The PDK used here is IHP SG13G2 with a modified .lib file: the timing, capacitance and power values were changed, while the .lef, .gds and wire RC files are unchanged. All results below are for the modified .lib, and differ from what the original PDK gives.

--- config.mk ---
export PLATFORM = ihp-sg13g2
export DESIGN_NAME = uart_receiver
export DESIGN_NICKNAME = d
export VERILOG_FILES = /design/src/rtl/uart_receiver.sv
export SDC_FILE = /design/constraint.sdc
export NUM_CORES = 1
export LEC_CHECK = 0
export ABC_AREA = 1
export ABC_CLOCK_PERIOD_IN_PS = 1850
export BUFFER_PORTS_ARGS = -buffer_cell sg13g2_buf_2
export CAP_MARGIN = 20
export CORE_UTILIZATION = 62
export CTS_BUF_LIST = sg13g2_buf_4 sg13g2_buf_8
export DETAILED_ROUTE_END_ITERATION = 16
export LIB_FILES = /design/modified/sg13g2_stdcell_typ_1p20V_25C.lib
export PLACE_DENSITY = 0.9
export SYNTH_ARGS = -nofsm -noshare
export SYNTH_HDL_FRONTEND = slang
export SYNTH_SLANG_ARGS = --single-unit
--- constraint.sdc ---
create_clock -name clk -period 1.85 [get_ports clk]
set_input_delay 0.2775 -clock clk [delete_from_list [all_inputs] [get_ports clk]]
set_output_delay 0.2775 -clock clk [all_outputs]
set_load 0.02 [all_outputs]
--- src/rtl/uart_receiver.sv ---
// 8N1 UART receive path: 2-flop synchronizer, mid-bit sampling frame FSM and
// a show-ahead byte FIFO with valid/ready delivery plus framing/overrun pulses.
module uart_receiver #(
    parameter int CLK_FREQ   = 50_000_000,
    parameter int BAUD_RATE  = 115200,
    parameter int FIFO_DEPTH = 8
) (
    input  logic       clk,
    input  logic       rst_n,
    input  logic       rx_serial,
    output logic [7:0] rx_data,
    output logic       rx_valid,
    input  logic       rx_ready,
    output logic       rx_busy,
    output logic       frame_error,
    output logic       overrun_error
);
    localparam int BAUD_DIV = CLK_FREQ / BAUD_RATE;
    localparam int CW       = $clog2(BAUD_DIV);
    localparam int AW       = $clog2(FIFO_DEPTH);
    localparam logic [CW-1:0] HALF_TC = CW'(BAUD_DIV / 2);
    localparam logic [CW-1:0] FULL_TC = CW'(BAUD_DIV - 1);

    typedef enum logic [2:0] {
        S_IDLE, S_START, S_DATA, S_STOP, S_WAIT_IDLE
    } state_t;

    state_t          state_q, state_d;
    logic [CW-1:0]   cnt_q, cnt_d;
    logic [2:0]      bit_q, bit_d;
    logic [7:0]      shift_q, shift_d;
    logic            sync1_q, rx_s_q;
    logic            frame_err_q, overrun_q;
    logic            tick, stop_ok, stop_bad;

    logic [AW:0]                 wptr_q, rptr_q;
    logic [FIFO_DEPTH-1:0][7:0]  mem_q;
    logic                        empty, full, push, pop;

    // Both synchronizer flops reset high so reset never looks like a start bit.
    always_ff @(posedge clk or negedge rst_n) begin
        if (!rst_n) begin
            sync1_q <= 1'b1;
            rx_s_q  <= 1'b1;
        end else begin
            sync1_q <= rx_serial;
            rx_s_q  <= sync1_q;
        end
    end

    always_ff @(posedge clk or negedge rst_n) begin
        if (!rst_n) begin
            state_q <= S_IDLE;
            cnt_q   <= '0;
            bit_q   <= '0;
            shift_q <= '0;
        end else begin
            state_q <= state_d;
            cnt_q   <= cnt_d;
            bit_q   <= bit_d;
            shift_q <= shift_d;
        end
    end

    // START waits half a bit to land on the start-bit centre; later states a full bit.
    assign tick = (state_q == S_START) ? (cnt_q == HALF_TC) : (cnt_q == FULL_TC);

    always_comb begin
        state_d = state_q;
        cnt_d   = cnt_q + 1'b1;
        bit_d   = bit_q;
        shift_d = shift_q;
        case (state_q)
            S_IDLE: begin
                cnt_d = '0;
                if (!rx_s_q) state_d = S_START;
            end
            S_START: if (tick) begin
                cnt_d   = '0;
                bit_d   = '0;
                state_d = rx_s_q ? S_IDLE : S_DATA;
            end
            S_DATA: if (tick) begin
                cnt_d   = '0;
                shift_d = {rx_s_q, shift_q[7:1]};
                bit_d   = bit_q + 3'd1;
                if (bit_q == 3'd7) state_d = S_STOP;
            end
            S_STOP: if (tick) begin
                cnt_d   = '0;
                state_d = rx_s_q ? S_IDLE : S_WAIT_IDLE;
            end
            S_WAIT_IDLE: begin
                cnt_d = '0;
                if (rx_s_q) state_d = S_IDLE;
            end
            default: begin
                cnt_d   = '0;
                state_d = S_IDLE;
            end
        endcase
    end

    always_comb begin
        stop_ok  = 1'b0;
        stop_bad = 1'b0;
        if (state_q == S_STOP && tick) begin
            stop_ok  = rx_s_q;
            stop_bad = !rx_s_q;
        end
        rx_busy = (state_q != S_IDLE);
    end

    assign empty = (wptr_q == rptr_q);
    assign full  = (wptr_q[AW] != rptr_q[AW]) && (wptr_q[AW-1:0] == rptr_q[AW-1:0]);
    assign pop   = !empty && rx_ready;
    // A pop on the same edge frees the slot, so a full FIFO can still accept.
    assign push  = stop_ok && (!full || pop);

    always_ff @(posedge clk or negedge rst_n) begin
        if (!rst_n) begin
            wptr_q      <= '0;
            rptr_q      <= '0;
            mem_q       <= '0;
            frame_err_q <= 1'b0;
            overrun_q   <= 1'b0;
        end else begin
            if (push) begin
                mem_q[wptr_q[AW-1:0]] <= shift_q;
                wptr_q                <= wptr_q + 1'b1;
            end
            if (pop) rptr_q <= rptr_q + 1'b1;
            frame_err_q <= stop_bad;
            overrun_q   <= stop_ok && full && !pop;
        end
    end

    assign rx_data       = mem_q[rptr_q[AW-1:0]];
    assign rx_valid      = !empty;
    assign frame_error   = frame_err_q;
    assign overrun_error = overrun_q;
endmodule

--- ihp-sg13g2_excerpts/config.mk ---
# Some lines of ihp-sg13g2/config.mk
# The design's config.mk overrides what is set with ?=.
export DONT_USE_CELLS += \
sg13g2_lgcp_1 \
sg13g2_sighold \
sg13g2_slgcp_1 \
sg13g2_dfrbp_2
export IO_PLACER_V ?= Metal2
export IO_PLACER_H ?= Metal3
export CORE_MARGIN ?= 17.5
export PLACE_DENSITY ?= 0.65
export MIN_ROUTING_LAYER    ?= Metal2
export MAX_ROUTING_LAYER    ?= Metal5
--- ihp-sg13g2_excerpts/tech.lef ---
# Some lines of ihp-sg13g2/lef/sg13g2_tech.lef
LAYER Metal1
  TYPE ROUTING ;
  DIRECTION HORIZONTAL ;
  PITCH 0.42 ;
  WIDTH 0.16 ;
END Metal1
LAYER Metal2
  TYPE ROUTING ;
  DIRECTION VERTICAL ;
  PITCH 0.48 ;
  WIDTH 0.20 ;
END Metal2
LAYER Metal3
  TYPE ROUTING ;
  DIRECTION HORIZONTAL ;
  PITCH 0.42 ;
  WIDTH 0.20 ;
END Metal3
LAYER Metal4
  TYPE ROUTING ;
  DIRECTION VERTICAL ;
  PITCH 0.48 ;
  WIDTH 0.20 ;
END Metal4
LAYER Metal5
  TYPE ROUTING ;
  DIRECTION HORIZONTAL ;
  PITCH 0.42 ;
  WIDTH 0.20 ;
END Metal5
# Some lines of ihp-sg13g2/lef/sg13g2_stdcell.lef
SITE CoreSite
  CLASS CORE ;
  SIZE 0.48 BY 3.78 ;
END CoreSite
--- ihp-sg13g2_excerpts/setRC.tcl ---
# Some lines of ihp-sg13g2/setRC.tcl
# Resistance in kohm and capacitance in pF, per um of wire. Final timing uses extracted values instead.
set_layer_rc -layer Metal2 -resistance 2.53519E-03 -capacitance 1.69121E-04
set_layer_rc -layer Metal3 -resistance 1.54329E-03 -capacitance 1.82832E-04
set_layer_rc -layer Metal4 -resistance 6.31424E-04 -capacitance 1.66454E-04
set_layer_rc -layer Metal5 -resistance 6.84051E-04 -capacitance 8.57431E-05
set_wire_rc -signal -resistance 2.07259E-03 -capacitance 1.73072E-04
set_wire_rc -clock -resistance 2.48603E-03 -capacitance 1.44812E-04
--- ihp-sg13g2_excerpts/modified/cells.lib ---
/* Modified .lib (not the original IHP SG13G2 values) */
/* Excerpt of the modified library that the flow read. It holds, for a selection of cell families,
   the type with the most total area after synthesis of the first run. Some cells of the worst setup
   path after layout of the first run are included. Delay tables are given for some arcs of that
   path, cut to the rows and columns near its slews and loads. Of an arc's conditions, only those
   that set its delay on the path are kept. Further tables are examples, with their first few index
   points only. Other cells, attributes and tables are omitted. */
/* /design/modified/sg13g2_stdcell_typ_1p20V_25C.lib (modified) */
library (sg13g2_stdcell_typ_1p20V_25C) {
  delay_model : table_lookup;
  capacitive_load_unit (1,pf);
  leakage_power_unit : "1pW";
  time_unit : "1ns";
  voltage_unit : "1V";
  nom_voltage : 1.2;
  power_lut_template (POWER_7x7ds1) {
    variable_1 : input_transition_time;
    variable_2 : total_output_net_capacitance;
  }
  lu_table_template (TIMING_DELAY_7x7ds1) {
    variable_1 : input_net_transition;
    variable_2 : total_output_net_capacitance;
  }
  power_lut_template (passive_POWER_7x1ds1) {
    variable_1 : input_transition_time;
  }
  cell (sg13g2_a21oi_1) {
    area : 9.072;
    pin (Y) {
      direction : "output";
      function : "!((A1*A2)+B1)";
      timing () {
        related_pin : "B1";
        timing_sense : negative_unate;
        timing_type : combinational;
        when : "(A1 * !A2)";
        cell_fall (TIMING_DELAY_7x7ds1) {
          index_1 ("0.174, 0.3294, 0.6408");
          index_2 ("0.001, 0.0234, 0.039");
          values ( \
            "0.0829072, 0.230978, 0.296938", \
            "0.10514, 0.308066, 0.392549", \
            "0.134544, 0.421087, 0.536355" \
          );
        }
      }
    }
    pin (A1) {
      direction : "input";
      capacitance : 0.00298378;
    }
    pin (A2) {
      direction : "input";
      capacitance : 0.003019;
    }
    pin (B1) {
      direction : "input";
      capacitance : 0.00284951;
    }
  }
  cell (sg13g2_a221oi_1) {
    area : 14.5152;
    cell_leakage_power : 328.34;
    pin (Y) {
      direction : "output";
      function : "!((A1*A2)+(B1*B2)+C1)";
      timing () {
        related_pin : "B1";
        timing_sense : negative_unate;
        timing_type : combinational;
        when : "(A1 * !A2 * B2 * !C1)";
        cell_rise (TIMING_DELAY_7x7ds1) {
          index_1 ("0.0186, 0.0966");
          index_2 ("0.001, 0.0234, 0.039");
          values ( \
            "0.142199, 0.441386, 0.646343", \
            "0.181936, 0.485666, 0.691512" \
          );
        }
      }
    }
    pin (A1) {
      direction : "input";
      capacitance : 0.00293688;
    }
    pin (A2) {
      direction : "input";
      capacitance : 0.00297245;
    }
    pin (B1) {
      direction : "input";
      capacitance : 0.00289528;
    }
    pin (B2) {
      direction : "input";
      capacitance : 0.00299038;
    }
    pin (C1) {
      direction : "input";
      capacitance : 0.00282734;
    }
  }
  cell (sg13g2_and2_1) {
    area : 9.072;
    cell_leakage_power : 367.419;
    pin (X) {
      direction : "output";
      function : "(A*B)";
      timing () {
        related_pin : "A";
        timing_sense : positive_unate;
        timing_type : combinational;
        cell_rise (TIMING_DELAY_7x7ds1) {
          index_1 ("0.0186, 0.0966");
          index_2 ("0.001, 0.0234, 0.039");
          values ( \
            "0.12928, 0.26341, 0.348631", \
            "0.19205, 0.328078, 0.41315" \
          );
        }
      }
    }
    pin (A) {
      direction : "input";
      capacitance : 0.0019832;
    }
    pin (B) {
      direction : "input";
      capacitance : 0.00197817;
    }
  }
  cell (sg13g2_buf_16) {
    area : 45.36;
    cell_leakage_power : 3214.1;
    pin (X) {
      direction : "output";
      function : "A";
    }
    pin (A) {
      direction : "input";
      capacitance : 0.0172204;
    }
  }
  cell (sg13g2_buf_8) {
    area : 23.5872;
    pin (X) {
      direction : "output";
      function : "A";
      timing () {
        related_pin : "A";
        timing_sense : positive_unate;
        timing_type : combinational;
        cell_rise (TIMING_DELAY_7x7ds1) {
          index_1 ("0.0186, 0.0966");
          index_2 ("0.001, 0.1872");
          values ( \
            "0.064251, 0.148018", \
            "0.10773, 0.192849" \
          );
        }
      }
    }
    pin (A) {
      direction : "input";
      capacitance : 0.00865144;
    }
  }
  cell (sg13g2_dfrbpq_1) {
    area : 48.9888;
    cell_leakage_power : 724.933;
    pin (Q) {
      direction : "output";
      function : "IQ";
    }
    pin (CLK) {
      direction : "input";
      capacitance : 0.00227114;
      internal_power () {
        rise_power (passive_POWER_7x1ds1) {
          index_1 ("0.0186, 0.0966");
          values ( \
            "0.00927931, 0.00895482" \
          );
        }
      }
    }
    pin (D) {
      direction : "input";
      capacitance : 0.00116409;
    }
    pin (RESET_B) {
      direction : "input";
      capacitance : 0.00417106;
    }
    ff (IQ,IQN) {
      clear : "RESET_B'";
      clocked_on : "CLK";
      next_state : "D";
    }
  }
  cell (sg13g2_dfrbpq_2) {
    area : 50.8032;
    pin (Q) {
      direction : "output";
      function : "IQ";
      timing () {
        related_pin : "CLK";
        timing_sense : non_unate;
        timing_type : rising_edge;
        cell_rise (TIMING_DELAY_7x7ds1) {
          index_1 ("0.0186, 0.0966");
          index_2 ("0.001, 0.0468");
          values ( \
            "0.169154, 0.241637", \
            "0.207078, 0.279553" \
          );
        }
      }
    }
    pin (CLK) {
      direction : "input";
      capacitance : 0.00227883;
    }
    pin (D) {
      direction : "input";
      capacitance : 0.00116709;
    }
    pin (RESET_B) {
      direction : "input";
      capacitance : 0.00420719;
    }
    ff (IQ,IQN) {
      clear : "RESET_B'";
      clocked_on : "CLK";
      next_state : "D";
    }
  }
  cell (sg13g2_inv_1) {
    area : 5.4432;
    cell_leakage_power : 131.677;
    pin (Y) {
      direction : "output";
      function : "!(A)";
      timing () {
        related_pin : "A";
        timing_sense : negative_unate;
        timing_type : combinational;
        cell_rise (TIMING_DELAY_7x7ds1) {
          index_1 ("0.0186, 0.0966");
          index_2 ("0.001, 0.0234");
          values ( \
            "0.0390729, 0.161304", \
            "0.0756835, 0.24202" \
          );
        }
      }
      internal_power () {
        related_pin : "A";
        rise_power (POWER_7x7ds1) {
          index_1 ("0.0186, 0.0966, 0.174");
          index_2 ("0.001, 0.0234");
          values ( \
            "0.00203462, 0.00261639", \
            "0.00203401, 0.00229254", \
            "0.00227988, 0.0022179" \
          );
        }
      }
    }
    pin (A) {
      direction : "input";
      capacitance : 0.00255203;
    }
  }
  cell (sg13g2_mux2_1) {
    area : 18.144;
    cell_leakage_power : 330.094;
    pin (X) {
      direction : "output";
      function : "(!S*A0)+(S*A1)";
      timing () {
        related_pin : "S";
        timing_sense : negative_unate;
        timing_type : combinational;
        when : "(A0 * !A1)";
        cell_fall (TIMING_DELAY_7x7ds1) {
          index_1 ("0.0186, 0.0966");
          index_2 ("0.001, 0.0234");
          values ( \
            "0.268898, 0.397087", \
            "0.333664, 0.461714" \
          );
        }
      }
    }
    pin (A0) {
      direction : "input";
      capacitance : 0.00208541;
    }
    pin (A1) {
      direction : "input";
      capacitance : 0.00216346;
    }
    pin (S) {
      direction : "input";
      capacitance : 0.00378773;
    }
  }
  cell (sg13g2_nand2_1) {
    area : 7.2576;
    cell_leakage_power : 150.304;
    pin (Y) {
      direction : "output";
      function : "!(A*B)";
      timing () {
        related_pin : "A";
        timing_sense : negative_unate;
        timing_type : combinational;
        cell_rise (TIMING_DELAY_7x7ds1) {
          index_1 ("0.0186, 0.0966");
          index_2 ("0.001, 0.0234, 0.039");
          values ( \
            "0.0345314, 0.132028, 0.197746", \
            "0.0664325, 0.19686, 0.264922" \
          );
        }
      }
    }
    pin (A) {
      direction : "input";
      capacitance : 0.00288593;
    }
    pin (B) {
      direction : "input";
      capacitance : 0.00297812;
    }
  }
  cell (sg13g2_nor2_1) {
    area : 7.2576;
    cell_leakage_power : 178.286;
    pin (Y) {
      direction : "output";
      function : "!(A+B)";
      timing () {
        related_pin : "A";
        timing_sense : negative_unate;
        timing_type : combinational;
        cell_rise (TIMING_DELAY_7x7ds1) {
          index_1 ("0.0186, 0.0966, 0.174");
          index_2 ("0.001, 0.0234, 0.039");
          values ( \
            "0.0658582, 0.27148, 0.412433", \
            "0.103009, 0.320343, 0.46177", \
            "0.123195, 0.362978, 0.506209" \
          );
        }
      }
    }
    pin (A) {
      direction : "input";
      capacitance : 0.00231092;
    }
    pin (B) {
      direction : "input";
      capacitance : 0.00221849;
    }
  }
  cell (sg13g2_o21ai_1) {
    area : 9.072;
    cell_leakage_power : 206.423;
    pin (Y) {
      direction : "output";
      function : "!((A1+A2)*B1)";
      timing () {
        related_pin : "A1";
        timing_sense : negative_unate;
        timing_type : combinational;
        cell_rise (TIMING_DELAY_7x7ds1) {
          index_1 ("0.0186, 0.0966, 0.174");
          index_2 ("0.001, 0.0234");
          values ( \
            "0.0681783, 0.2281", \
            "0.0972553, 0.261153", \
            "0.116162, 0.28944" \
          );
        }
      }
      internal_power () {
        related_pin : "B1";
        rise_power (POWER_7x7ds1) {
          index_1 ("0.0186, 0.0966");
          index_2 ("0.001, 0.0234");
          values ( \
            "0.00131187, 0.00170969", \
            "0.00119306, 0.00152686" \
          );
        }
      }
    }
    pin (A1) {
      direction : "input";
      capacitance : 0.00300068;
    }
    pin (A2) {
      direction : "input";
      capacitance : 0.00297313;
    }
    pin (B1) {
      direction : "input";
      capacitance : 0.00285657;
    }
  }
  cell (sg13g2_or2_1) {
    area : 9.072;
    cell_leakage_power : 196.47;
    pin (X) {
      direction : "output";
      function : "(A+B)";
      timing () {
        related_pin : "A";
        timing_sense : positive_unate;
        timing_type : combinational;
        cell_rise (TIMING_DELAY_7x7ds1) {
          index_1 ("0.0186, 0.0966, 0.174");
          index_2 ("0.001, 0.0234, 0.039");
          values ( \
            "0.107097, 0.232448, 0.314971", \
            "0.177708, 0.304053, 0.386677", \
            "0.223244, 0.351242, 0.433787" \
          );
        }
      }
    }
    pin (A) {
      direction : "input";
      capacitance : 0.00234531;
    }
    pin (B) {
      direction : "input";
      capacitance : 0.00218226;
    }
  }
  cell (sg13g2_xnor2_1) {
    area : 14.5152;
    cell_leakage_power : 329.156;
    pin (Y) {
      direction : "output";
      function : "!(A^B)";
      timing () {
        related_pin : "A";
        timing_sense : non_unate;
        timing_type : combinational;
        cell_rise (TIMING_DELAY_7x7ds1) {
          index_1 ("0.0186, 0.0966, 0.174");
          index_2 ("0.001, 0.0234, 0.039");
          values ( \
            "0.0892096, 0.305721, 0.453209", \
            "0.134378, 0.358476, 0.506562", \
            "0.162437, 0.404042, 0.553407" \
          );
        }
      }
    }
    pin (A) {
      direction : "input";
      capacitance : 0.0059591;
    }
    pin (B) {
      direction : "input";
      capacitance : 0.00539361;
    }
  }
}
The following results are with the modified .lib, not the original.
Word level (Yosys, flattened, before mapping)
Index checks and enable logic that the tools add are counted.
- reductions and logical operators: 19
- magnitude comparators: 3
- bitwise gates (word level): 0
- $add $sub $neg: 4
- equality and inequality tests: 16
- multipliers: 0
- shift operators: 0
- muxes and demuxes: 22
- div/mod/pow operators: 0
- operator list (kind ; number):
    64-bit bitwise mux ; 1
    3-bit two-way mux ; 9
    8-bit binary-select mux with 3-bit select ; 1
    8-bit demux with 3-bit select ; 1
    9-bit two-way mux ; 2
    8-bit two-way mux ; 2
    3-bit one-hot mux with 5 select lines ; 1
    2-bit inequality test (second input constant) ; 6
    9-bit by 1-bit adder with 9-bit output (second input constant) ; 1
    9-bit by 8-bit equality test with 1-bit output (second input constant) ; 1
    9-bit equality test (second input constant) ; 1
    4-bit by 1-bit adder with 4-bit output (second input constant) ; 2
    3-bit by 4-bit < comparator with 1-bit output (second input constant) ; 2
    1-bit logical AND ; 7
    3-bit by 2-bit equality test with 1-bit output (second input constant) ; 2
    3-bit equality test (second input constant) ; 2
    3-bit one-hot mux with 2 select lines ; 1
    6-bit AND reduction ; 1
    4-bit equality test ; 1
    1-bit zero test ; 4
    3-bit by 1-bit adder with 3-bit output (second input constant) ; 1
    3-bit by 1-bit equality test with 1-bit output (second input constant) ; 1
    3-bit equality test ; 1
    3-bit by 1-bit >= comparator with 1-bit output (second input constant) ; 1
    other kinds (10) ; 12
- flip-flop bits (word level): 99
- bits in writable memories: 0
- output and inout port bits: 12
- memories: 0
- latch bits: 0
- input bits: 4
- memory bits (read-only): 0

Depth between registers and ports, before layout
Gate-level depths: netlist of the first run.
- depth in word-level cells: 6
- mapped depth: 12
- depth with buffers taken out: 10

Worst setup path before layout of the first run
No wires, ideal clock.
- path kind: register to register
- from: register state_q[0]
- to: register mem_q[23] (netlist bit)
- arrival: 1.515 ns
- path slack: 0.204 ns
- required time: 1.719 ns
- setup time: 0.131 ns
- buffers on the path: 3
- stages on the path, launching flop included: 13
- cell sequence: dfrbpq_1 > inv_8 > nor2_2 > nand2_2 > o21ai_1 > inv_2 > nor3_2 > buf_8 > nand3_1 > buf_4 > buf_16 > o21ai_1 > o21ai_1
- cells in the longest elaborated chain, start to end: 5
- elaborated cells on any way between the ends: 6
- ends and longest elaborated chain (element ; RTL line ; text):
    start, declared ; 28 ; state_t state_q, state_d;
    start signal, assigned ; 58 ; state_q <= state_d;
    3-bit by 1-bit equality test with 1-bit output ; 66 ; assign tick = (state_q == S_START) ? (cnt_q == HALF_TC) : (cnt_q == FULL_TC);
    1-bit two-way mux ; 66 ;
    1-bit logical AND (*) ; 107 ; if (state_q == S_STOP && tick) begin
    1-bit two-way mux (*) ; 107 ;
    1-bit logical AND (*) ; 118 ; assign push = stop_ok && (!full || pop);
    end signal, assigned by index ; 129 ; mem_q[wptr_q[AW-1:0]] <= shift_q;
    end, declared ; 37 ; logic [FIFO_DEPTH-1:0][7:0] mem_q;
Every way passes the cells marked *; elsewhere a longest branch is shown, timed or not.
A chain may end at the register's enable or synchronous reset.

Worst setup path after layout of the first run
- from: register rptr_q[0]
- to: output rx_data[2]
- cells in the longest elaborated chain, start to end: 2
- ends and longest elaborated chain (element ; RTL line ; text):
    start, declared ; 36 ; logic [AW:0] wptr_q, rptr_q;
    start signal, assigned ; 132 ; if (pop) rptr_q <= rptr_q + 1'b1;
    8-bit binary-select mux with 3-bit select ; 138 ; assign rx_data = mem_q[rptr_q[AW-1:0]];
    8-bit two-way mux (implied by the code) ; 138 ;
    end, declared ; 11 ; output logic [7:0] rx_data,
Every way passes these cells. The select of a mux whose other input is x is not followed.

Use of the excerpt's cells after synthesis of the first run
- instances and area (cell type ; number ; area of all instances (um^2)):
    dfrbpq_1 ; 99 ; 4849.9
    o21ai_1 ; 164 ; 1487.8
    inv_1 ; 41 ; 223.2
    nand2_1 ; 30 ; 217.7
    a221oi_1 ; 14 ; 203.2
    xnor2_1 ; 12 ; 174.2
    nor2_1 ; 22 ; 159.7
    a21oi_1 ; 15 ; 136.1
    buf_16 ; 3 ; 136.1
    mux2_1 ; 6 ; 108.9
    buf_8 ; 2 ; 47.2
    and2_1 ; 1 ; 9.1
    or2_1 ; 1 ; 9.1
    types not in the excerpt (18) ; 87 ; 867.1
    total ; 497 ; 8629.1

Worst setup path after layout of the first run, arc by arc
With extracted wires. A load is pins plus wire; the timer also models wire resistance, so a delay can differ from the table's value at that load.
- path kind: register to output
- clock arrival at the launching flip-flop: 0.3990 ns
- arc by arc (cell type ; arc ; edges ; wire delay to the input (ns) ; slew at the input (ns) ; load capacitance (pF) ; cell delay (ns)):
    dfrbpq_2 ; CLK to Q ; rise to rise ; 0.0000 ; 0.0420 ; 0.0310 ; 0.2276
    buf_8 ; A to X ; rise to rise ; 0.0010 ; 0.0748 ; 0.0422 ; 0.1142
    buf_16 ; A to X ; rise to rise ; 0.0004 ; 0.0406 ; 0.0224 ; 0.0814
    mux2_1 ; S to X ; rise to fall ; 0.0005 ; 0.0236 ; 0.0078 ; 0.3120
    a221oi_1 ; B1 to Y ; fall to rise ; 0.0001 ; 0.0925 ; 0.0094 ; 0.2942
    a21oi_1 ; B1 to Y ; rise to fall ; 0.0002 ; 0.2689 ; 0.0085 ; 0.1575
    buf_2 ; A to X ; fall to fall ; 0.0002 ; 0.1606 ; 0.0232 ; 0.1702
- arrival: 1.7587 ns
- required time: 1.5725 ns
- path slack: -0.1862 ns

The following results are with the modified .lib, not the original.
==> key figures, run 1 <==
Placement
  – DP HPWL: 11.6 mm
  – Placed inst area: 0.00890 mm²
  – Gpl congestion: between 0.4 and 0.5
  – Placed insts: 556
  – PortBufs: 15

Timing
  – Max Fclk: 491 MHz
  – Period minus WS final: 2040 ps
  – Clock Skews: 7.60 ps
  – Final number of setup-violating endpoints: 31
  – Max-fanout violation count: 1
  – RSZ-0062 raised after global routing: yes
  – Fin worst setup slack: -186 ps
  – Worst Tran Pin Value: 315 ps
  – Final Hold Viols: 0
  – Worst hold slack: 39.0 ps
  – Worst relative slew slack: 87.4%
  – Max-slew violations: 0
  – Period utilization: 110%

Logic synthesis
  – Synth area leader: dfrbpq_1
  – Ys Warns: 1
  – #FFs+latches synth: 99
  – Synth Instances: 497
  – Ys flop type: dfrbpq_1
  – Post-synth top area share: a little under three fifths
  – Syn Std Cell Area: 0.00863 mm²
  – Register area share after synthesis: 56.2%
  – Avg Cell Area, Syn: 17.4 µm²
  – Top cells by area, synth: dfrbpq_1 (56%), o21ai_1 (17%), inv_1 (2.6%)
  – Distinct cells, synth: 31
  – Mapped Nets: 501

Die
  – FP Rows: 30
  – Initial core utilization: 64.7%
  – IO Pins: 16
  – Die Area: 0.0234 mm²
  – Placeable Area: 0.0133 mm²
  – Die H: 153 µm
  – Horiz. Die Dim: approximately 150 µm
  – Tap cells: 0

Drt
  – WL final: 18.6 mm
  – Via/cell ratio: ~7.2
  – Antenna Nets Post-Route: 0
  – Wire length per cell: 30.3 µm
  – Vias: 4410
  – Remaining DRCs: 0
  – Initial DRC count: 436
  – Count of TritonRoute iterations in the first routing pass: 5

Clock tree
  – Clock slew seen by the registers of the worst setup and hold paths: 40 ps
  – CTS root buf: buf_4
  – Max clock buf depth: 2
  – Cts hold-fix bufs: 0
  – Htree depth: 4
  – Later-pin clock latency in the skew report: 400 ps
  – Clock sink total: slightly below 100
  – Cts bufs inserted: 17
  – CTS tree: done

Pwr
  – Seq pwr share: 48.7%
  – Clock power share: 23.6%
  – Pwr Density: 543 mW/mm²
  – NetSw: roughly 0.0014 W
  – Combinational power share: 27.7%
  – Switching Share: 25.0%
  – Int Pwr: just over 0.004 W
  – VDD IR-drop max: around 8.3 mV
  – P_leak: 467 nW

Outcome
  – Status: complete, but fails checks
  – Failing checks: max-fanout violations, negative setup slack

Final layout
  – NumNets Final: between 600 and 700
  – Post-layout util: about three quarters
  – Final instance area: 0.0100 mm²
  – Commonest non-fill, non-tap cell in the layout: o21ai_1
  – Non-Filler Instances: 616
  – FF/Latch Area: 0.00486 mm²
  – Synthesis-to-finish area growth: 16.3%
  – Multi-input logic area: 0.00306 mm²
  – # diodes: 0
  – Layout cell share with drive strength beyond 1: 18.2%
  – Most frequent cells in the layout: o21ai_1 (164), dfrbpq_1 (93), buf_1 (66)
  – Fill cells: approximately 480

Worst setup path
  – Delay-heaviest family, CP: compound AO/OA/AOI/OAI gates
  – Critical Path AT: 1760 ps
  – Critical path class: register to output port
  – WP buf/inv: 3
  – Reg-to-Reg End: mem_q[34]
  – Worst R2R Start: cnt_q[6]
  – Crit-path max FO: 5
  – CP max stage delay: 310 ps
  – Setup slack, reg-to-reg: -70 ps
  – CP Capture Type: output port
  – Worst R2R Path Depth: 11
  – Crit path cell chain: buf_8 -> buf_16 -> mux2_1 -> a221oi_1 -> a21oi_1 -> buf_2
  – CP max-delay cell: mux2_1
  – Worst Path Required: 1570 ps
  – CP Launch Type: register

Global routing
  – Total gr overflow: 0
  – GRT Util Overall: 10.0%
  – Grt Metal3 use: 14.5%
  – Metal2 GRT Util: 26.4%
  – Vias in the first global route: 4170
  – Global-route wire length before repair: 27.0 mm
  – Initial antenna violation count: 0
  – Global routing's busiest layer: Metal2
  – Metal4 Use GR: 0.741%
  – Largest net degree at the start of global routing: 17

Flow run
  – Maximum capacitance violations: 0

Hold path
  – Hold Startpoint: rx_serial
  – Hold Path Sink: sync1_q
  – Hold crit path type: primary input to register
  – Worst Hold Path Cells: 2
## what timing repair did
action                                  4_1_cts  5_1_grt
setup buffers                                13       22
endpoints found under the setup margin       52       98
cloned                                        0        0
gates resized for setup                      30       60
pin swaps                                     8       22
## worst max path at each step
| stage | from | end | slack, ps | cells after the start |
|---|---|---|---|---|
| 2_1_floorplan | state_q[0] | mem_q[23] | 200 | 12 |
| 3_3_place_gp | state_q[0] | mem_q[61] | 90 | 10 |
| 3_5_place_dp | state_q[0] | mem_q[1] | -120 | 11 |
| 4_1_cts | rptr_q[0] | rx_data[7] | -120 | 5 |
| 5_1_grt | rptr_q[0] | rx_data[2] | -300 | 6 |
| 6_report | rptr_q[0] | rx_data[2] | -190 | 6 |
## area by class of cell
type | count | share of cell area [%]
clock inverter | 13 | 0.705
clock buffer | 17 | 3.91
timing repair buffer | 126 | 13.4
sequential | 99 | 48.5
inverter | 47 | 3.00
multi-input combinational | 314 | 30.5
## power groups by stage
stage                     logic (W)  registers (W)  clock network (W)
after global routing        0.00163        0.00266            0.00139
after detailed placement    0.00109        0.00267                  0
after global placement      0.00104        0.00266                  0
after CTS                   0.00126        0.00265            0.00128
after floorplan            0.000775        0.00263                  0
final                       0.00151        0.00265            0.00128
## through the flow
step	total power (W)	setup TNS (ps)	setup WS, ps
3_3_place_gp	0.00371	0	85.6
5_1_grt	0.00568	-11600	-300
3_5_place_dp	0.00376	-1080	-118
2_1_floorplan	0.00341	0	204
4_1_cts	0.00519	-610	-122
6_report	0.00544	-1350	-186
## registers in the layout, indices dropped and copies added, names as in the netlist, 3 cells and up
signal	flops
wptr_q	4
state_q	3
cnt_q	9
shift_q	8
bit_q	3
mem_q	64
rptr_q	4
## worst register-to-register path, stage by stage, from the launching register on
cell and delay (ps):
dfrbpq_2 200, inv_4 50, nand3_1 180, o21ai_1 180, nand2_1 140, nor3_2 180, buf_1 140, nand3_1 180
buf_8 180, buf_8 110, o21ai_1 120, o21ai_1 110
## Yosys cell counts (2+ instances only)
cell type and n:
a21o_1 6, buf_4 6, nand2_2 2, nor2b_2 2
buf_1 14, nand2b_1 3, mux2_1 6, nor2_2 2
dfrbpq_1 99, nand3_1 7, a221oi_1 14, buf_2 12
buf_8 2, inv_1 41, buf_16 3, nor2b_1 5
nor3_1 8, a21oi_1 15, o21ai_1 164, inv_2 4
a22oi_1 4, nor2_1 22, nand4_1 8, xnor2_1 12
nand2_1 30
## per-layer routing
layer	wire length (µm)	share of wire, %
Metal2	9080	49
Metal3	7260	39
Metal4	2220	12
Metal5	80	0.43
## cell families after synthesis
logic type,count (synthesis),share of synthesized area [%]
xor+xnor,12,2.02
mux,6,1.26
compound gates,203,22.6
simple gates,93,9.13
flops,99,56.2
buf+inv,84,8.83
No activity file was read; power rests on OpenSTA's default activity.
==> run 2: changes to the inputs <==
--- a/config.mk
+++ b/config.mk
@@ -6,14 +6,14 @@
 export NUM_CORES = 1
 export LEC_CHECK = 0
 export ABC_AREA = 1
-export ABC_CLOCK_PERIOD_IN_PS = 1850
+export ABC_CLOCK_PERIOD_IN_PS = 2620
 export BUFFER_PORTS_ARGS = -buffer_cell sg13g2_buf_2
 export CAP_MARGIN = 20
-export CORE_UTILIZATION = 62
+export CORE_UTILIZATION = 65
 export CTS_BUF_LIST = sg13g2_buf_4 sg13g2_buf_8
 export DETAILED_ROUTE_END_ITERATION = 16
 export LIB_FILES = /design/modified/sg13g2_stdcell_typ_1p20V_25C.lib
-export PLACE_DENSITY = 0.9
+export PLACE_DENSITY = 0.94
 export SYNTH_ARGS = -nofsm -noshare
 export SYNTH_HDL_FRONTEND = slang
 export SYNTH_SLANG_ARGS = --single-unit
==> constraint.sdc (replaced) <==
create_clock -name clk -period 2.62 [get_ports clk]
set_input_delay 0.393 -clock clk [delete_from_list [all_inputs] [get_ports clk]]
set_output_delay 0.393 -clock clk [all_outputs]
set_load 0.02 [all_outputs]
The following results are with the modified .lib, not the original.
==> key figures, run 2 (same netlist as run 1, synthesis figures left out) <==
Global routing
  – Global-route wire length before repair: 24.8 mm (-8.3%)
  – Initial antenna violation count: 0 (unchanged)
  – Largest net degree at the start of global routing: 17 (unchanged)
  – Vias in the first global route: 3916 (-6.1%)
  – Total gr overflow: 0 (unchanged)
  – GRT Util Overall: 9.71% (-0.30 points)

Timing
  – RSZ-0062 raised after global routing: no
  – Final Hold Viols: 0 (unchanged)
  – Worst relative slew slack: 72.1% (-15 points)
  – Period utilization: 90.6%
  – Period minus WS final: 2370 ps
  – Clock Skews: 4.52 ps (-3.08 ps)
  – Max Fclk: 421 MHz
  – Max-slew violations: 0 (unchanged)
  – Setup TNS: 0 ps (+1350 ps)
  – Max-fanout violation count: 1 (unchanged)
  – Final number of setup-violating endpoints: 0 (-100%)
  – Fin worst setup slack: 247 ps (+433 ps)
  – Worst Tran Pin Value: 700 ps (+385 ps)

Worst setup path
  – Delay-heaviest family, CP: buffers and inverters
  – CP max stage delay: 330 ps (+20 ps)
  – CP Capture Type: output port
  – CP Launch Type: register
  – Crit-path max FO: 8 (+3)
  – Worst Path Required: 2230 ps (+660 ps)
  – Critical Path AT: 1980 ps (+220 ps)
  – CP max-delay cell: dfrbpq_1
  – Crit path cell chain: nand2_1 -> inv_2 -> buf_1 -> a21o_1 -> a221oi_1 -> nor2_1 -> buf_2
  – Critical path class: register to output port
  – WP buf/inv: 3 (unchanged)

Die
  – Horiz. Die Dim: 150 µm (-1.8%)
  – Placeable Area: 0.0130 mm² (-2.4%)
  – FP Rows: 30 (unchanged)
  – Die H: 150 µm (-1.8%)
  – IO Pins: 16 (unchanged)
  – Tap cells: 0 (unchanged)
  – Die Area: 0.0226 mm² (-3.6%)
  – Initial core utilization: 66.3% (+1.6 points)

Final layout
  – # diodes: 0 (unchanged)
  – Layout cell share with drive strength beyond 1: 8.98% (-9.2 points)
  – Biggest register: mem_q
  – Max FFs per register: 64 (unchanged)
  – Multi-input logic area: 0.00302 mm² (-1.4%)
  – Most frequent cells in the layout: o21ai_1 (164), dfrbpq_1 (99), buf_1 (59)
  – Fill cells: 557 (+17%)
  – NumNets Final: 561 (-7.9%)
  – Post-layout util: 70.9% (-4.3 points)
  – Top flop regs: mem_q: 64 flops, cnt_q: 9 flops, shift_q: 8 flops
  – FF/Latch Area: 0.00485 mm² (-0.22%)
  – Commonest non-fill, non-tap cell in the layout: o21ai_1
  – Non-Filler Instances: 568 (-7.8%)
  – Synthesis-to-finish area growth: 6.94%

Outcome
  – Failing checks: max-fanout violations
  – Status: complete, but fails checks

Clock tree
  – Clock sink total: 99 (unchanged)
  – Cts hold-fix bufs: 0 (unchanged)
  – Cts bufs inserted: 17 (unchanged)
  – Clock slew seen by the registers of the worst setup and hold paths: 40 ps (about the same)
  – Later-pin clock latency in the skew report: 400 ps (about the same)
  – Htree depth: 4 (unchanged)
  – Total setup buffers inserted after CTS: 0 (-13)
  – CTS tree: done
  – CTS root buf: buf_4
  – Max clock buf depth: 2 (unchanged)

Drt
  – Via/cell ratio: 7.11 (-0.72%)
  – Remaining DRCs: 0 (unchanged)
  – Count of TritonRoute iterations in the first routing pass: 5 (unchanged)
  – Wire length per cell: 26.9 µm (-11%)
  – Initial DRC count: 422 (-3.2%)
  – WL final: 15.3 mm (-18%)
  – Vias: 4037 (-8.5%)
  – Antenna Nets Post-Route: 0 (unchanged)

Flow run
  – Maximum capacitance violations: 0 (unchanged)

Pwr
  – P_leak: 451 nW (-3.4%)
  – Design Power: 0.00350 W (-36%)
  – VDD IR-drop max: 3.70 mV (-55%)
  – Pwr Density: 380 mW/mm² (-30%)

Placement
  – Gpl congestion: 0.499 (+7.9%)
  – Placed insts: 538 (-3.2%)
  – Setup WS pre-CTS: 391 ps (+509 ps)
  – DP HPWL: 11.4 mm (-2.0%)
  – PortBufs: 15 (unchanged)

Hold path
  – Hold crit path type: primary input to register
[run 2: what timing repair did]
| action | CTS | global route |
|---|---|---|
| setup endpoints to repair | 0 | 3 |
| resized for setup | 0 | 2 |
| hold endpoints to repair | 0 | 0 |
[run 2: cell type report]
type	instances	share of cell area, %
Clock buffer	17	4.25
Multi-Input combinational cell	314	32.7
Timing Repair Buffer	78	6.63
Clock inverter	13	0.767
Inverter	47	3.07
Sequential cell	99	52.6
[run 2: metrics by stage]
step / hold WS (ps) / cell area [µm²]
after floorplan: 185 / 8630
after global placement: 188 / 8760
after detailed placement: 191 / 8760
after CTS: 114 / 9220
after global routing: 95.3 / 9230
final: 133 / 9230
[run 2: final timing paths]
path,start,end,slack [ps],depth (start not counted)
max,rptr_q[0],rx_data[0],250,7
min,rx_serial,sync1_q,130,2
max reg2reg,state_q[0],mem_q[26],350,11
min reg2reg,sync1_q,rx_s_q,200,0
max in group asynchronous,rst_n,cnt_q[1],1570,4
min in group asynchronous,rst_n,mem_q[8],250,1
[run 2: per-layer routing]
metal   GRT usage [%]  wire (µm)  vias to the layer above
Metal1              -          -                     1934
Metal2           25.6       7410                     1853
Metal3           13.8       6360                      247
Metal4          0.839       1500                        3
Metal5              0         18                        -
[run 2: where the power goes]
part	switching, W	internal, W
clock network	0.000348	0.000548
logic	0.000429	0.000304
registers	0.0000691	0.00180
[run 2: worst register-to-register path, delay by kind of cell (launching register included)]
kind,cells,stage delay [ps]
buffers and inverters,4,540
DFF,1,250
and+or+nand+nor,4,1000
AOI/OAI and AO/OA,3,350
==> run 3: changes to the inputs <==
--- a/config.mk
+++ b/config.mk
@@ -14,6 +14,7 @@
 export DETAILED_ROUTE_END_ITERATION = 16
 export LIB_FILES = /design/modified/sg13g2_stdcell_typ_1p20V_25C.lib
 export PLACE_DENSITY = 0.94
+export SETUP_SLACK_MARGIN = 0.5
 export SYNTH_ARGS = -nofsm -noshare
 export SYNTH_HDL_FRONTEND = slang
 export SYNTH_SLANG_ARGS = --single-unit
==> constraint.sdc (replaced) <==
create_clock -name clk -period 2.62 [get_ports clk]
set_input_delay 0.393 -clock clk [delete_from_list [all_inputs] [get_ports clk]]
set_output_delay 0.393 -clock clk [all_outputs]
set_load 0.1 [all_outputs]
The following results are with the modified .lib, not the original.
==> key figures, run 3 (same netlist as run 1, synthesis figures left out) <==
Die
  – FP Rows: 30 (unchanged)
  – Die Area: 0.0226 mm² (unchanged)
  – Initial core utilization: 66.3% (unchanged)
  – Tap cells: 0 (unchanged)
  – Placeable Area: 0.0130 mm² (unchanged)
  – Die H: 150 µm (unchanged)
  – Horiz. Die Dim: 150 µm (unchanged)
  – IO Pins: 16 (unchanged)

Outcome
  – Status: complete, but fails checks
  – Failing checks: max-fanout violations

Worst setup path
  – Worst Path Required: 2230 ps (about the same)
  – CP max stage delay: 240 ps (-90 ps)
  – Crit path cell chain: buf_8 -> buf_16 -> buf_1 -> o21ai_1 -> a21oi_2 -> a221oi_1 -> a22oi_1 -> buf_8
  – Setup slack, reg-to-reg: 510 ps (+160 ps)
  – Delay-heaviest family, CP: compound AO/OA/AOI/OAI gates
  – WP buf/inv: 4 (+1)
  – CP max-delay cell: a22oi_1
  – Critical Path AT: 1830 ps (-150 ps)
  – Reg-to-Reg End: mem_q[47]
  – Worst R2R Start: state_q[0]
  – Crit-path max FO: 5 (-3)
  – Worst R2R Path Depth: 14 (+3)
  – CP Capture Type: output port
  – CP dominant cell by count: buf_8
  – Critical path class: register to output port
  – CP Launch Type: register

Global routing
  – Metal2 GRT Util: 27.5% (+1.9 points)
  – Global routing's busiest layer: Metal2
  – Vias in the first global route: 4106 (+4.9%)
  – GRT Util Overall: 10.5% (+0.77 points)
  – Grt Metal3 use: 14.5% (+0.68 points)
  – Largest net degree at the start of global routing: 17 (unchanged)
  – Metal4 Use GR: 1.60% (+0.76 points)
  – Total gr overflow: 0 (unchanged)
  – Initial antenna violation count: 0 (unchanged)
  – Global-route wire length before repair: 26.8 mm (+8.2%)

Clock tree
  – Later-pin clock latency in the skew report: 400 ps (about the same)
  – Clock sink total: 99 (unchanged)
  – Clock slew seen by the registers of the worst setup and hold paths: 40 ps (about the same)
  – Cts bufs inserted: 17 (unchanged)
  – CTS root buf: buf_4
  – Cts hold-fix bufs: 0 (unchanged)
  – Max clock buf depth: 2 (unchanged)
  – CTS tree: done
  – Htree depth: 4 (unchanged)

Placement
  – Gpl congestion: 0.472 (-5.4%)
  – Placed insts: 541 (+0.56%)
  – DP HPWL: 11.2 mm (-1.4%)
  – PortBufs: 15 (unchanged)
  – Placed inst area: 0.00881 mm² (+0.52%)

Final layout
  – Non-Filler Instances: 599 (+5.5%)
  – Max FFs per register: 64 (unchanged)
  – NumNets Final: 592 (+5.5%)
  – Biggest register: mem_q
  – Layout cell share with drive strength beyond 1: 14.7% (+5.7 points)
  – Most frequent cells in the layout: o21ai_1 (164), dfrbpq_1 (94), buf_1 (74)
  – # diodes: 0 (unchanged)
  – Top flop regs: mem_q: 64 flops, cnt_q: 9 flops, shift_q: 8 flops
  – Synthesis-to-finish area growth: 13.9%
  – Fill cells: 481 (-14%)
  – Commonest non-fill, non-tap cell in the layout: o21ai_1
  – Final instance area: 0.00983 mm² (+6.5%)

Timing
  – Final number of setup-violating endpoints: 0 (unchanged)
  – Max Fclk: 450 MHz (+6.9%)
  – Max-fanout violation count: 1 (unchanged)
  – Setup TNS: 0 ps (unchanged)
  – Clock Skews: 9.02 ps (+4.50 ps)
  – Max-slew violations: 0 (unchanged)
  – Worst relative slew slack: 86.3% (+14 points)
  – RSZ-0062 raised after global routing: yes
  – Worst Tran Pin Value: 344 ps (-356 ps)
  – Period utilization: 84.7% (-5.8 points)
  – Final Hold Viols: 0 (unchanged)
  – Period minus WS final: 2220 ps (-153 ps)

Pwr
  – P_leak: 441 nW (-2.1%)
  – VDD IR-drop max: 4.37 mV (+18%)
  – Pwr Density: 425 mW/mm² (+12%)

Drt
  – Antenna Nets Post-Route: 0 (unchanged)
  – Initial DRC count: 593 (+41%)
  – Remaining DRCs: 0 (unchanged)
  – Count of TritonRoute iterations in the first routing pass: 6 (+1)
  – WL final: 18.2 mm (+19%)
  – Wire length per cell: 30.4 µm (+13%)
  – Vias: 4453 (+10%)
  – Via/cell ratio: 7.43 (+4.6%)

Hold path
  – Hold Startpoint: rx_serial
  – Worst Hold Path Cells: 2 (unchanged)
  – Hold crit path type: primary input to register
  – Hold Path Sink: sync1_q

Flow run
  – Maximum capacitance violations: 0 (unchanged)
run 3: cell count changes in the layout (fill, tap and decap cells not counted), sizes merged:
cell / delta
buf: +31
run 3: area by class of cell:
cell class                 count  area (µm²)  share of cell area, %
multi-input combinational    314        3080                   31.3
clock buffer                  17         392                   3.99
inverter                      47         301                   3.06
timing repair buffer         109        1130                   11.5
sequential                    99        4860                   49.4
clock inverter                13        70.8                  0.720
run 3: worst max-delay path by stage:
stage / startpoint / end / slack (ps) / depth (start not counted)
6_report: rptr_q[0] / rx_data[5] / 400 / 8
5_1_grt: rptr_q[0] / rx_data[5] / 330 / 8
4_1_cts: rptr_q[0] / rx_data[2] / 420 / 6
3_5_place_dp: state_q[0] / mem_q[42] / 350 / 11
3_3_place_gp: state_q[0] / mem_q[45] / 510 / 11
2_1_floorplan: rptr_q[0] / rx_data[4] / 510 / 5
run 3: report_power, final:
part / internal [W] / switching [W] / total [W]
Sequential: 0.00181 / 0.0000723 / 0.00188
Clock: 0.000548 / 0.000349 / 0.000897
Combinational: 0.000593 / 0.000803 / 0.00140
Total: 0.00295 / 0.00122 / 0.00417
run 3: repair_timing:
item,4_1_cts,5_1_grt
setup buffers,12,16
resized for setup,36,27
endpoints found under the setup margin,42,78
cloned,0,0
pin swaps,10,19
run 3: metal layers:
metal | routed length, µm | vias up
Metal5 | 108 | -
Metal4 | 2340 | 18
Metal3 | 6930 | 374
Metal2 | 8810 | 2064
Metal1 | - | 1997
run 3: metrics by stage:
stage	hold slack (ps)	utilization (%)	setup WS [ps]	total power, W
finish	131	75.6	400	0.00417
global route	97.1	75.6	332	0.00431
CTS	121	73.7	420	0.00404
detailed placement	195	67.7	352	0.00291
global placement	187	67.7	510	0.00287
floorplan	185	-	507	0.00273
